--- config.mk ---
export PLATFORM = asap7
export DESIGN_NAME = booth_mult_ctrl_flat
export DESIGN_NICKNAME = d
export VERILOG_FILES = /design/src/rtl/booth_mult_ctrl_pkg.sv /design/src/rtl/booth_mult_ctrl_if.sv /design/src/rtl/booth_mult_ctrl_booth_step.sv /design/src/rtl/booth_mult_ctrl.sv /design/src/flat_wrapper.sv
export SDC_FILE = /design/constraint.sdc
export NUM_CORES = 1
export LEC_CHECK = 0
export ABC_AREA = 1
export BUFFER_PORTS_ARGS = -buffer_cell BUFx2_ASAP7_75t_R
export CELL_PAD_IN_SITES_DETAIL_PLACEMENT = 1
export CELL_PAD_IN_SITES_GLOBAL_PLACEMENT = 2
export CORE_MARGIN = 1
export CORE_UTILIZATION = 36
export CORNER = TC
export CTS_BUF_LIST = BUFx16f_ASAP7_75t_R
export DETAILED_ROUTE_END_ITERATION = 10
export GPL_ROUTABILITY_DRIVEN = 0
export PLACE_DENSITY = 0.8
export SLEW_MARGIN = 40
export SYNTH_ARGS = -nofsm -noshare
export SYNTH_HDL_FRONTEND = slang
export SYNTH_SLANG_ARGS = --single-unit
--- constraint.sdc ---
# times in ps, capacitances in fF
create_clock -name clock -period 660 [get_ports clock]
set_clock_uncertainty 15 [all_clocks]
set_input_delay 33 -clock clock [delete_from_list [all_inputs] [get_ports clock]]
set_output_delay 33 -clock clock [all_outputs]
set_load 1 [all_outputs]
--- src/rtl/booth_mult_ctrl_pkg.sv ---
// Shared types and constants for the radix-2 Booth multiplier controller.
package mult_pkg;

  localparam int unsigned WIDTH = 32;
  localparam int unsigned ITERS = 32;

  typedef enum logic [1:0] {
    IDLE,
    RUN,
    DONE
  } state_t;

  typedef enum logic [1:0] {
    NOP,
    ADD,
    SUB
  } booth_op_t;

  function automatic booth_op_t booth_decode(input logic q0, input logic q_m1);
    case ({q0, q_m1})
      2'b01:   return ADD;
      2'b10:   return SUB;
      default: return NOP;
    endcase
  endfunction

endpackage

--- src/rtl/booth_mult_ctrl_if.sv ---
// Start/operand/result bundle between the multiplier controller and its user.
interface booth_mult_ctrl_if #(
  parameter int unsigned WIDTH = 32
);
  logic             ctrl_MULT;
  logic [WIDTH-1:0] data_operandA;
  logic [WIDTH-1:0] data_operandB;
  logic [WIDTH-1:0] data_result;
  logic             data_exception;
  logic             data_resultRDY;
  logic             busy;

  modport master (
    output ctrl_MULT, data_operandA, data_operandB,
    input  data_result, data_exception, data_resultRDY, busy
  );

  modport slave (
    input  ctrl_MULT, data_operandA, data_operandB,
    output data_result, data_exception, data_resultRDY, busy
  );
endinterface

--- src/rtl/booth_mult_ctrl_booth_step.sv ---
// One radix-2 Booth iteration: optional add/subtract of M through the shared
// carry-lookahead adder, then a 65-bit arithmetic right shift.
module cla_adder
  import mult_pkg::*;
(
  input  logic [WIDTH-1:0] p_in,
  input  logic [WIDTH-1:0] g_in,
  input  logic             cin,
  output logic [WIDTH-1:0] sum
);
  localparam int unsigned GROUPS = WIDTH / 4;

  logic [GROUPS-2:0] gp;
  logic [GROUPS-2:0] gg;
  logic [GROUPS-1:0] gc;
  logic [WIDTH-1:0]  c;

  always_comb begin
    gp = '0;
    gg = '0;
    gc = '0;
    c  = '0;
    for (int unsigned k = 0; k < GROUPS - 1; k++) begin
      gp[k] = &p_in[4*k +: 4];
      gg[k] = g_in[4*k+3]
            | (p_in[4*k+3] & g_in[4*k+2])
            | (p_in[4*k+3] & p_in[4*k+2] & g_in[4*k+1])
            | (&p_in[4*k+1 +: 3] & g_in[4*k]);
    end
    gc[0] = cin;
    for (int unsigned k = 1; k < GROUPS; k++) begin
      gc[k] = gg[k-1] | (gp[k-1] & gc[k-1]);
    end
    c[0] = gc[0];
    for (int unsigned i = 1; i < WIDTH; i++) begin
      if (i % 4 == 0) c[i] = gc[i/4];
      else            c[i] = g_in[i-1] | (p_in[i-1] & c[i-1]);
    end
    sum = (p_in & ~g_in) ^ c;
  end
endmodule

module booth_step
  import mult_pkg::*;
(
  input  logic [WIDTH-1:0] acc,
  input  logic [WIDTH-1:0] q,
  input  logic             q_m1,
  input  logic [WIDTH-1:0] m,
  output logic [2*WIDTH:0] p_next
);
  booth_op_t        op;
  logic [WIDTH-1:0] addend;
  logic [WIDTH-1:0] p_in;
  logic [WIDTH-1:0] g_in;
  logic             cin;
  logic [WIDTH-1:0] sum;
  logic [WIDTH-1:0] acc_new;
  logic             sign;

  assign op     = booth_decode(q[0], q_m1);
  assign addend = (op == SUB) ? ~m : m;
  assign p_in   = acc | addend;
  assign g_in   = acc & addend;
  assign cin    = (op == SUB);

  cla_adder u_cla (
    .p_in (p_in),
    .g_in (g_in),
    .cin  (cin),
    .sum  (sum)
  );

  // Shifted-in sign is the 33rd sum bit rebuilt from operand signs, so a
  // -2^31 multiplicand cannot wrap the accumulator sign.
  always_comb begin
    acc_new = acc;
    sign    = acc[WIDTH-1];
    if (op != NOP) begin
      acc_new = sum;
      sign    = (acc[WIDTH-1] == addend[WIDTH-1]) ? acc[WIDTH-1] : sum[WIDTH-1];
    end
    p_next = {sign, acc_new, q};
  end
endmodule

--- src/rtl/booth_mult_ctrl.sv ---
// Multi-cycle signed 32x32 Booth multiplier controller: FSM, counter,
// operand/product registers and latched result/overflow outputs.
module booth_mult_ctrl #(
  parameter int unsigned WIDTH = 32,
  parameter int unsigned CNT_W = 5
) (
  input  logic              clock,
  input  logic              reset,
  booth_mult_ctrl_if.slave  bus
);
  import mult_pkg::*;

  localparam logic [CNT_W-1:0] LAST = CNT_W'(WIDTH - 1);

  state_t             state;
  logic [WIDTH-1:0]   m;
  logic [2*WIDTH:0]   p;
  logic [CNT_W-1:0]   cnt;
  logic [2*WIDTH:0]   p_next;

  booth_step u_step (
    .acc    (p[2*WIDTH:WIDTH+1]),
    .q      (p[WIDTH:1]),
    .q_m1   (p[0]),
    .m      (m),
    .p_next (p_next)
  );

  always_ff @(posedge clock or posedge reset) begin
    if (reset) begin
      state              <= IDLE;
      m                  <= '0;
      p                  <= '0;
      cnt                <= '0;
      bus.data_result    <= '0;
      bus.data_exception <= 1'b0;
      bus.data_resultRDY <= 1'b0;
      bus.busy           <= 1'b0;
    end else begin
      bus.data_resultRDY <= 1'b0;
      if (bus.ctrl_MULT) begin
        // A start in any state restarts; an aborted run never raises ready.
        m        <= bus.data_operandA;
        p        <= {{WIDTH{1'b0}}, bus.data_operandB, 1'b0};
        cnt      <= '0;
        state    <= RUN;
        bus.busy <= 1'b1;
      end else begin
        case (state)
          IDLE: state <= IDLE;
          RUN: begin
            p   <= p_next;
            cnt <= cnt + CNT_W'(1);
            if (cnt == LAST) begin
              state              <= DONE;
              bus.busy           <= 1'b0;
              bus.data_resultRDY <= 1'b1;
              bus.data_result    <= p_next[WIDTH:1];
              bus.data_exception <= (p_next[2*WIDTH:WIDTH+1] != {WIDTH{p_next[WIDTH]}});
            end
          end
          DONE:    state <= IDLE;
          default: state <= IDLE;
        endcase
      end
    end
  end
endmodule

--- src/flat_wrapper.sv ---
// flat-port wrapper written by rule: the top's interface ports become plain ports
module booth_mult_ctrl_flat import mult_pkg::*;
#(
  parameter int unsigned WIDTH = 32,
  parameter int unsigned CNT_W = 5
)
  (clock, reset, bus_ctrl_MULT, bus_data_operandA, bus_data_operandB, bus_data_result, bus_data_exception, bus_data_resultRDY, bus_busy);
  booth_mult_ctrl_if #(.WIDTH(WIDTH)) bus_i ();
  input  logic clock;
  input  logic reset;
  input wire logic [$bits(bus_i.ctrl_MULT)-1:0] bus_ctrl_MULT;
  input wire logic [$bits(bus_i.data_operandA)-1:0] bus_data_operandA;
  input wire logic [$bits(bus_i.data_operandB)-1:0] bus_data_operandB;
  output wire logic [$bits(bus_i.data_result)-1:0] bus_data_result;
  output wire logic [$bits(bus_i.data_exception)-1:0] bus_data_exception;
  output wire logic [$bits(bus_i.data_resultRDY)-1:0] bus_data_resultRDY;
  output wire logic [$bits(bus_i.busy)-1:0] bus_busy;
  assign bus_i.ctrl_MULT = bus_ctrl_MULT;
  assign bus_i.data_operandA = bus_data_operandA;
  assign bus_i.data_operandB = bus_data_operandB;
  assign bus_data_result = bus_i.data_result;
  assign bus_data_exception = bus_i.data_exception;
  assign bus_data_resultRDY = bus_i.data_resultRDY;
  assign bus_busy = bus_i.busy;
  booth_mult_ctrl #(.WIDTH(WIDTH), .CNT_W(CNT_W)) u_core (.clock(clock), .reset(reset), .bus(bus_i));
endmodule
==> out/results.ini, run 1 <==
[final_layout]
diodes=0
fin_util_pct=46.8
drive_gt1_share_pct=31.0
register_area_um2=52.7
multiInputGateArea_um2=56.9
synthToLayoutAreaGrowth_pct=28.4
fill_cells=2210
nNetsFinal=1316

[power]
power.density_mw_per_mm2=5680
p_leak_nw=107
design_power_total_mw=0.877
worst_ir_drop_vdd_uv=2640

[route]
first_iter_violations=128
wl_m3_um=1350
finalWirelength_um=2660
dr.pass1.iters=2
routed.top_layer=M5
wl_per_cell_um=1.94
ant_nets=0
drc=0
vias_per_cell=6.40
dr_total_vias=8793
wirelength_m2_um=1060
m4_length_um=178

[placed_design]
dpl.hpwl_um=1850
port_buffers=101
pre_cts_ws_ps=-25.7

[yosys]
synth_seq_cells=139
synth_common_cells=INVx1, DFFASRHQNx1, AO21x1
synth_ff_type=DFFASRHQNx1
netlist-cell-type-count=36
synth.avg_cell_area_um2=0.142
syn-instance-count=850
synth_largest_area_cell=DFFASRHQNx1
synth.most_common_cell=INVx1
synth_area_leaders=DFFASRHQNx1, AO21x1, AO22x1
synth_top_area_share_pct=43.8
netlist_area_um2=120
async_reset_ff_share_pct=100
ys_seq_area_share_pct=43.8
ys_warn_count=1

[timing]
rsz0062_at_grt=yes
finalWorstSetupSlack_ps=-33.3
max_freq_mhz=1440
tightest_slew_ps=181
period_needed_ps=693
setup_viol=1
drv_slew=0
tns_ps=-33.3
fin_crit_sh_pct=105
slew_headroom_pct=43.3
finalHoldViolCount=0

[floorplan]
initial_core_util_pct=36.4
core_area_um2=330
dieWidth_um=20.3
die_h_um=20.3
ioPinCount=102
rows=67
dieArea_um2=411

[critical_path]
timing.critical_path.mode_cell=OAI21x1
cp-end-kind=flop
crit_path_top_delay_cell=DFFASRHQNx1
reg2reg_depth=28
critical_path_class=flop to flop
critPathMaxStageDelay_ps=60
start_kind=flop
cp_max_fo=3
crit_arrival_ps=728
cp.required_ps=695

[cts]
cts_buffers=17
cts_sinks=139
cts_tree=done
cts_max_level=4
clkLatencyLatePin_ps=66
cts.clk_slew.worst_paths_ps=12
cts-root-buf=BUFx16f
clock_path_buffers=2

[outcome]
violations=negative setup slack
status=finished, violations left

[global_routing]
overflow=0
grt_use_total_pct=8.16
grt_pass1_wl_um=4300
grt_pass1_vias=8705
grt_max_degree=102

[min_path]
holdCritPathClass=input pin to flop
min_path_cells=4

[job]
drv_cap=0

==> final cells by class <==
| cell class | count | share of cell area (%) |
|---|---|---|
| multi-input combinational | 511 | 36.9 |
| clock inverter | 15 | 0.935 |
| timing repair buffer | 265 | 13.6 |
| tie | 139 | 3.94 |
| inverter | 153 | 4.46 |
| clock buffer | 17 | 3.53 |
| sequential | 139 | 34.1 |
| tap | 134 | 2.53 |
==> per-layer routing <==
metal  GRT usage [%]  up-vias
M7                 0        -
M6                 0        0
M5              2.03        0
M4              2.53       67
M3              17.1      360
M2              18.1     5046
M1                 -     3320
==> worst paths after layout <==
kind                            slack [ps]                       start                    endpoint
worst max-delay path                   -33                 u_core.p[1]   u_core.bus.data_exception
worst min-delay path                    10       bus_data_operandB[15]                u_core.p[16]
worst max register to register         -33                 u_core.p[1]   u_core.bus.data_exception
worst min register to register          44  u_core.bus.data_result[31]  u_core.bus.data_result[31]
max in group asynchronous              510                       reset                u_core.p[56]
min in group asynchronous               27                       reset                u_core.p[27]
==> timing repair <==
item	in CTS	in global routing
setup buffers	0	1
gates resized for setup	1	0
pin swaps	0	3
endpoints found under the hold margin	102	0
setup endpoints to repair	1	2
hold buffers	114	0
==> stage by stage <==
| stage | cell area [um2] | cells | hold WS (ps) |
|---|---|---|---|
| 6_report | 154 | 1373 | 9.60 |
| 5_1_grt | 154 | 1373 | 7.07 |
| 4_1_cts | 154 | 1372 | 0.0942 |
| 3_5_place_dp | 139 | 1226 | 35.4 |
| 3_3_place_gp | 138 | 1220 | 41.8 |
| 2_1_floorplan | 127 | 988 | 25.1 |
==> flip-flops by register name, indices dropped and copies added (netlist names) <==
name / count
u_core.bus.busy: 1
u_core.bus.data_exception: 1
u_core.cnt: 5
u_core.bus.data_resultRDY: 1
u_core.state: 2
u_core.m: 32
u_core.bus.data_result: 32
u_core.p: 65
==> report_power, final <==
group | internal, mW | total (mW) | switching, mW
logic | 0.156 | 0.334 | 0.178
clock network | 0.186 | 0.309 | 0.123
registers | 0.210 | 0.234 | 0.0238
total | 0.551 | 0.877 | 0.325
==> critical path, delay by kind of cell (launching register included) <==
kind            cells  cell delay [ps]
simple gates        9              181
compound gates     10              169
fa+ha+maj           4              143
buf+inv             4               70
flops               1               60
xor+xnor            1               37
==> cells by family after synthesis <==
| logic type | synth area share (%) |
|---|---|
| compound gates | 21.2 |
| flops | 43.8 |
| buf+inv | 8.85 |
| other cells | 0.0364 |
| xor+xnor | 6.27 |
| fa+ha+maj | 4.01 |
| simple gates | 15.9 |
==> layout by cell type, fill, tap and decap left out, drive strengths merged, types with 6 or more instances in the layout <==
cell type and instances:
NOR3 7, OA21 15, AOI21 15, OAI21 22, AO21 107, AND4 6
NAND3 7, XOR2 32, TIEHI 139, INV 167, XNOR2 15, OR3 6
BUF 282, AND3 37, AO22 69, OR2 6, AND2 8, DFFASRHQN 139
NOR2 74, FA 23, NAND2 50
(Power assumes the default switching activity.)
==> run 2, diff against run 1 <==
--- a/config.mk
+++ b/config.mk
@@ -7,15 +7,13 @@
 export LEC_CHECK = 0
 export ABC_AREA = 1
 export BUFFER_PORTS_ARGS = -buffer_cell BUFx2_ASAP7_75t_R
-export CELL_PAD_IN_SITES_DETAIL_PLACEMENT = 1
-export CELL_PAD_IN_SITES_GLOBAL_PLACEMENT = 2
 export CORE_MARGIN = 1
-export CORE_UTILIZATION = 36
+export CORE_UTILIZATION = 55
 export CORNER = TC
 export CTS_BUF_LIST = BUFx16f_ASAP7_75t_R
 export DETAILED_ROUTE_END_ITERATION = 10
 export GPL_ROUTABILITY_DRIVEN = 0
-export PLACE_DENSITY = 0.8
+export PLACE_DENSITY = 0.79
 export SLEW_MARGIN = 40
 export SYNTH_ARGS = -nofsm -noshare
 export SYNTH_HDL_FRONTEND = slang
==> constraint.sdc (replaced) <==
# times in ps, capacitances in fF
create_clock -name clock -period 670 [get_ports clock]
set_clock_uncertainty 15 [all_clocks]
set_input_delay 33.5 -clock clock [delete_from_list [all_inputs] [get_ports clock]]
set_output_delay 33.5 -clock clock [all_outputs]
set_load 1 [all_outputs]
==> out/results.ini, run 2 (synthesis gave the netlist of run 1 again) <==
[final_layout]
final_area_um2=156
diodes=0
instances_no_fill=1329
drive_gt1_share_pct=30.1
multiInputGateArea_um2=56.9
nNetsFinal=1298
regMostFlops=u_core.p
fin_util_pct=72.5
final_common_cell=BUFx2
mostFrequentLayoutCells=BUFx2, INVx1, DFFASRHQNx1, TIEHIx1, AO21x1
top_regs=u_core.p: 65 flops, u_core.bus.data_result: 32 flops, u_core.m: 32 flops
register_area_um2=52.7
largest_reg_flops=65
synthToLayoutAreaGrowth_pct=29.5
fill_cells=989

[power]
design_power_total_mw=0.900
power.density_mw_per_mm2=5780
p_leak_nw=109
worst_ir_drop_vdd_uv=3290

[timing]
fin_crit_sh_pct=103
whs_ps=6.58
max_freq_mhz=1450
rsz0062_at_grt=yes
drv_slew=0
tns_ps=-19.5
finalHoldViolCount=0
slew_headroom_pct=48.5
period_needed_ps=689
tightest_slew_ps=165
setup_viol=1
finalWorstSetupSlack_ps=-19.5

[outcome]
status=finished, violations left
violations=negative setup slack

[critical_path]
timing.critical_path.mode_cell=OAI21x1
r2r_start=u_core.p[0]
r2r-end=u_core.bus.data_exception
cp_max_fo=3
cp-end-kind=flop
path_buf_inv=4
start_kind=flop
crit_family=compound AO/OA/AOI/OAI gates
cp.required_ps=688
crit_path_top_delay_cell=DFFASRHQNx1
reg2reg_depth=27
critical_path_class=flop to flop
rrSetupSlack_ps=-19
crit_arrival_ps=708
critPathMaxStageDelay_ps=72

[global_routing]
grt_use_total_pct=10.8
grt_pass1_vias=8339
grt_max_degree=102
overflow=0
grt_pass1_wl_um=3980

[cts]
cts-root-buf=BUFx16f
clkLatencyLatePin_ps=65
cts_sinks=139
clock_path_buffers=2
cts_buffers=17
cts.clk_slew.worst_paths_ps=15
cts_max_level=4
cts_tree=done

[route]
dr_total_vias=8781
vias_per_cell=6.61
ant_nets=0
wl_per_cell_um=1.82
drc=0
first_iter_violations=205
finalWirelength_um=2420
dr.pass1.iters=4

[placed_design]
dpl.hpwl_um=1660
pre_cts_ws_ps=-11.2
port_buffers=101
dpl-instance-area_um2=138
placed_cells=1190

[floorplan]
rows=54
dieArea_um2=282
initial_core_util_pct=56.0
die_h_um=16.8
ioPinCount=102
dieWidth_um=16.8
core_area_um2=215

[job]
drv_cap=0

[min_path]
holdCritPathClass=input pin to async pin

## run 2: cell count changes in the layout (fill, tap and decap cells not counted), sizes merged
cell     previous run  this run
CKINVDC             1         9
BUF               282       264
INV               167       159
## run 2: area by class of cell
class                   count  area share (%)
tie cells                 139            3.90
repair buffers            247            13.3
clock buffers              17            3.50
flip-flops and latches    139            33.8
multi-input cells         511            36.5
inverters                 153            4.42
well taps                 108            2.02
clock inverters            15            2.43
## run 2: where the power goes
group / switching, mW / leakage (nW) / total [mW] / internal [mW]
combinational: 0.175 / 75.2 / 0.328 / 0.153
sequential: 0.0233 / 22.2 / 0.230 / 0.206
clock: 0.147 / 11.7 / 0.343 / 0.195
## run 2: what timing repair did
action,CTS,global route
endpoints found under the hold margin,98,0
endpoints found under the setup margin,1,2
setup buffers,3,1
hold buffers,99,0
cloned,0,0
pin swaps,9,6
resized for setup,3,0
## run 2: how the worst max path moves through the flow
stage                           start                   endpoint  slack [ps]  depth (start not counted)
after CTS                 u_core.p[1]  u_core.bus.data_exception         -28                         28
after floorplan           u_core.p[1]  u_core.bus.data_exception         -64                         30
after global placement    u_core.p[1]  u_core.bus.data_exception        -0.2                         27
final                     u_core.p[0]  u_core.bus.data_exception         -19                         27
after detailed placement  u_core.p[1]  u_core.bus.data_exception         -11                         27
after global routing      u_core.p[1]  u_core.bus.data_exception         -44                         28
## run 2: worst min-delay path, stage by stage
cell and delay (ps):
BUFx2 15, BUFx2 17, BUFx2 20, INVx4 8, BUFx2 19
## run 2: metal layers
metal  track usage [%]  wire, um
M7                   0         0
M6                   0         0
M5                2.62        56
M4                3.12       304
M3                22.4      1250
M2                24.7       811
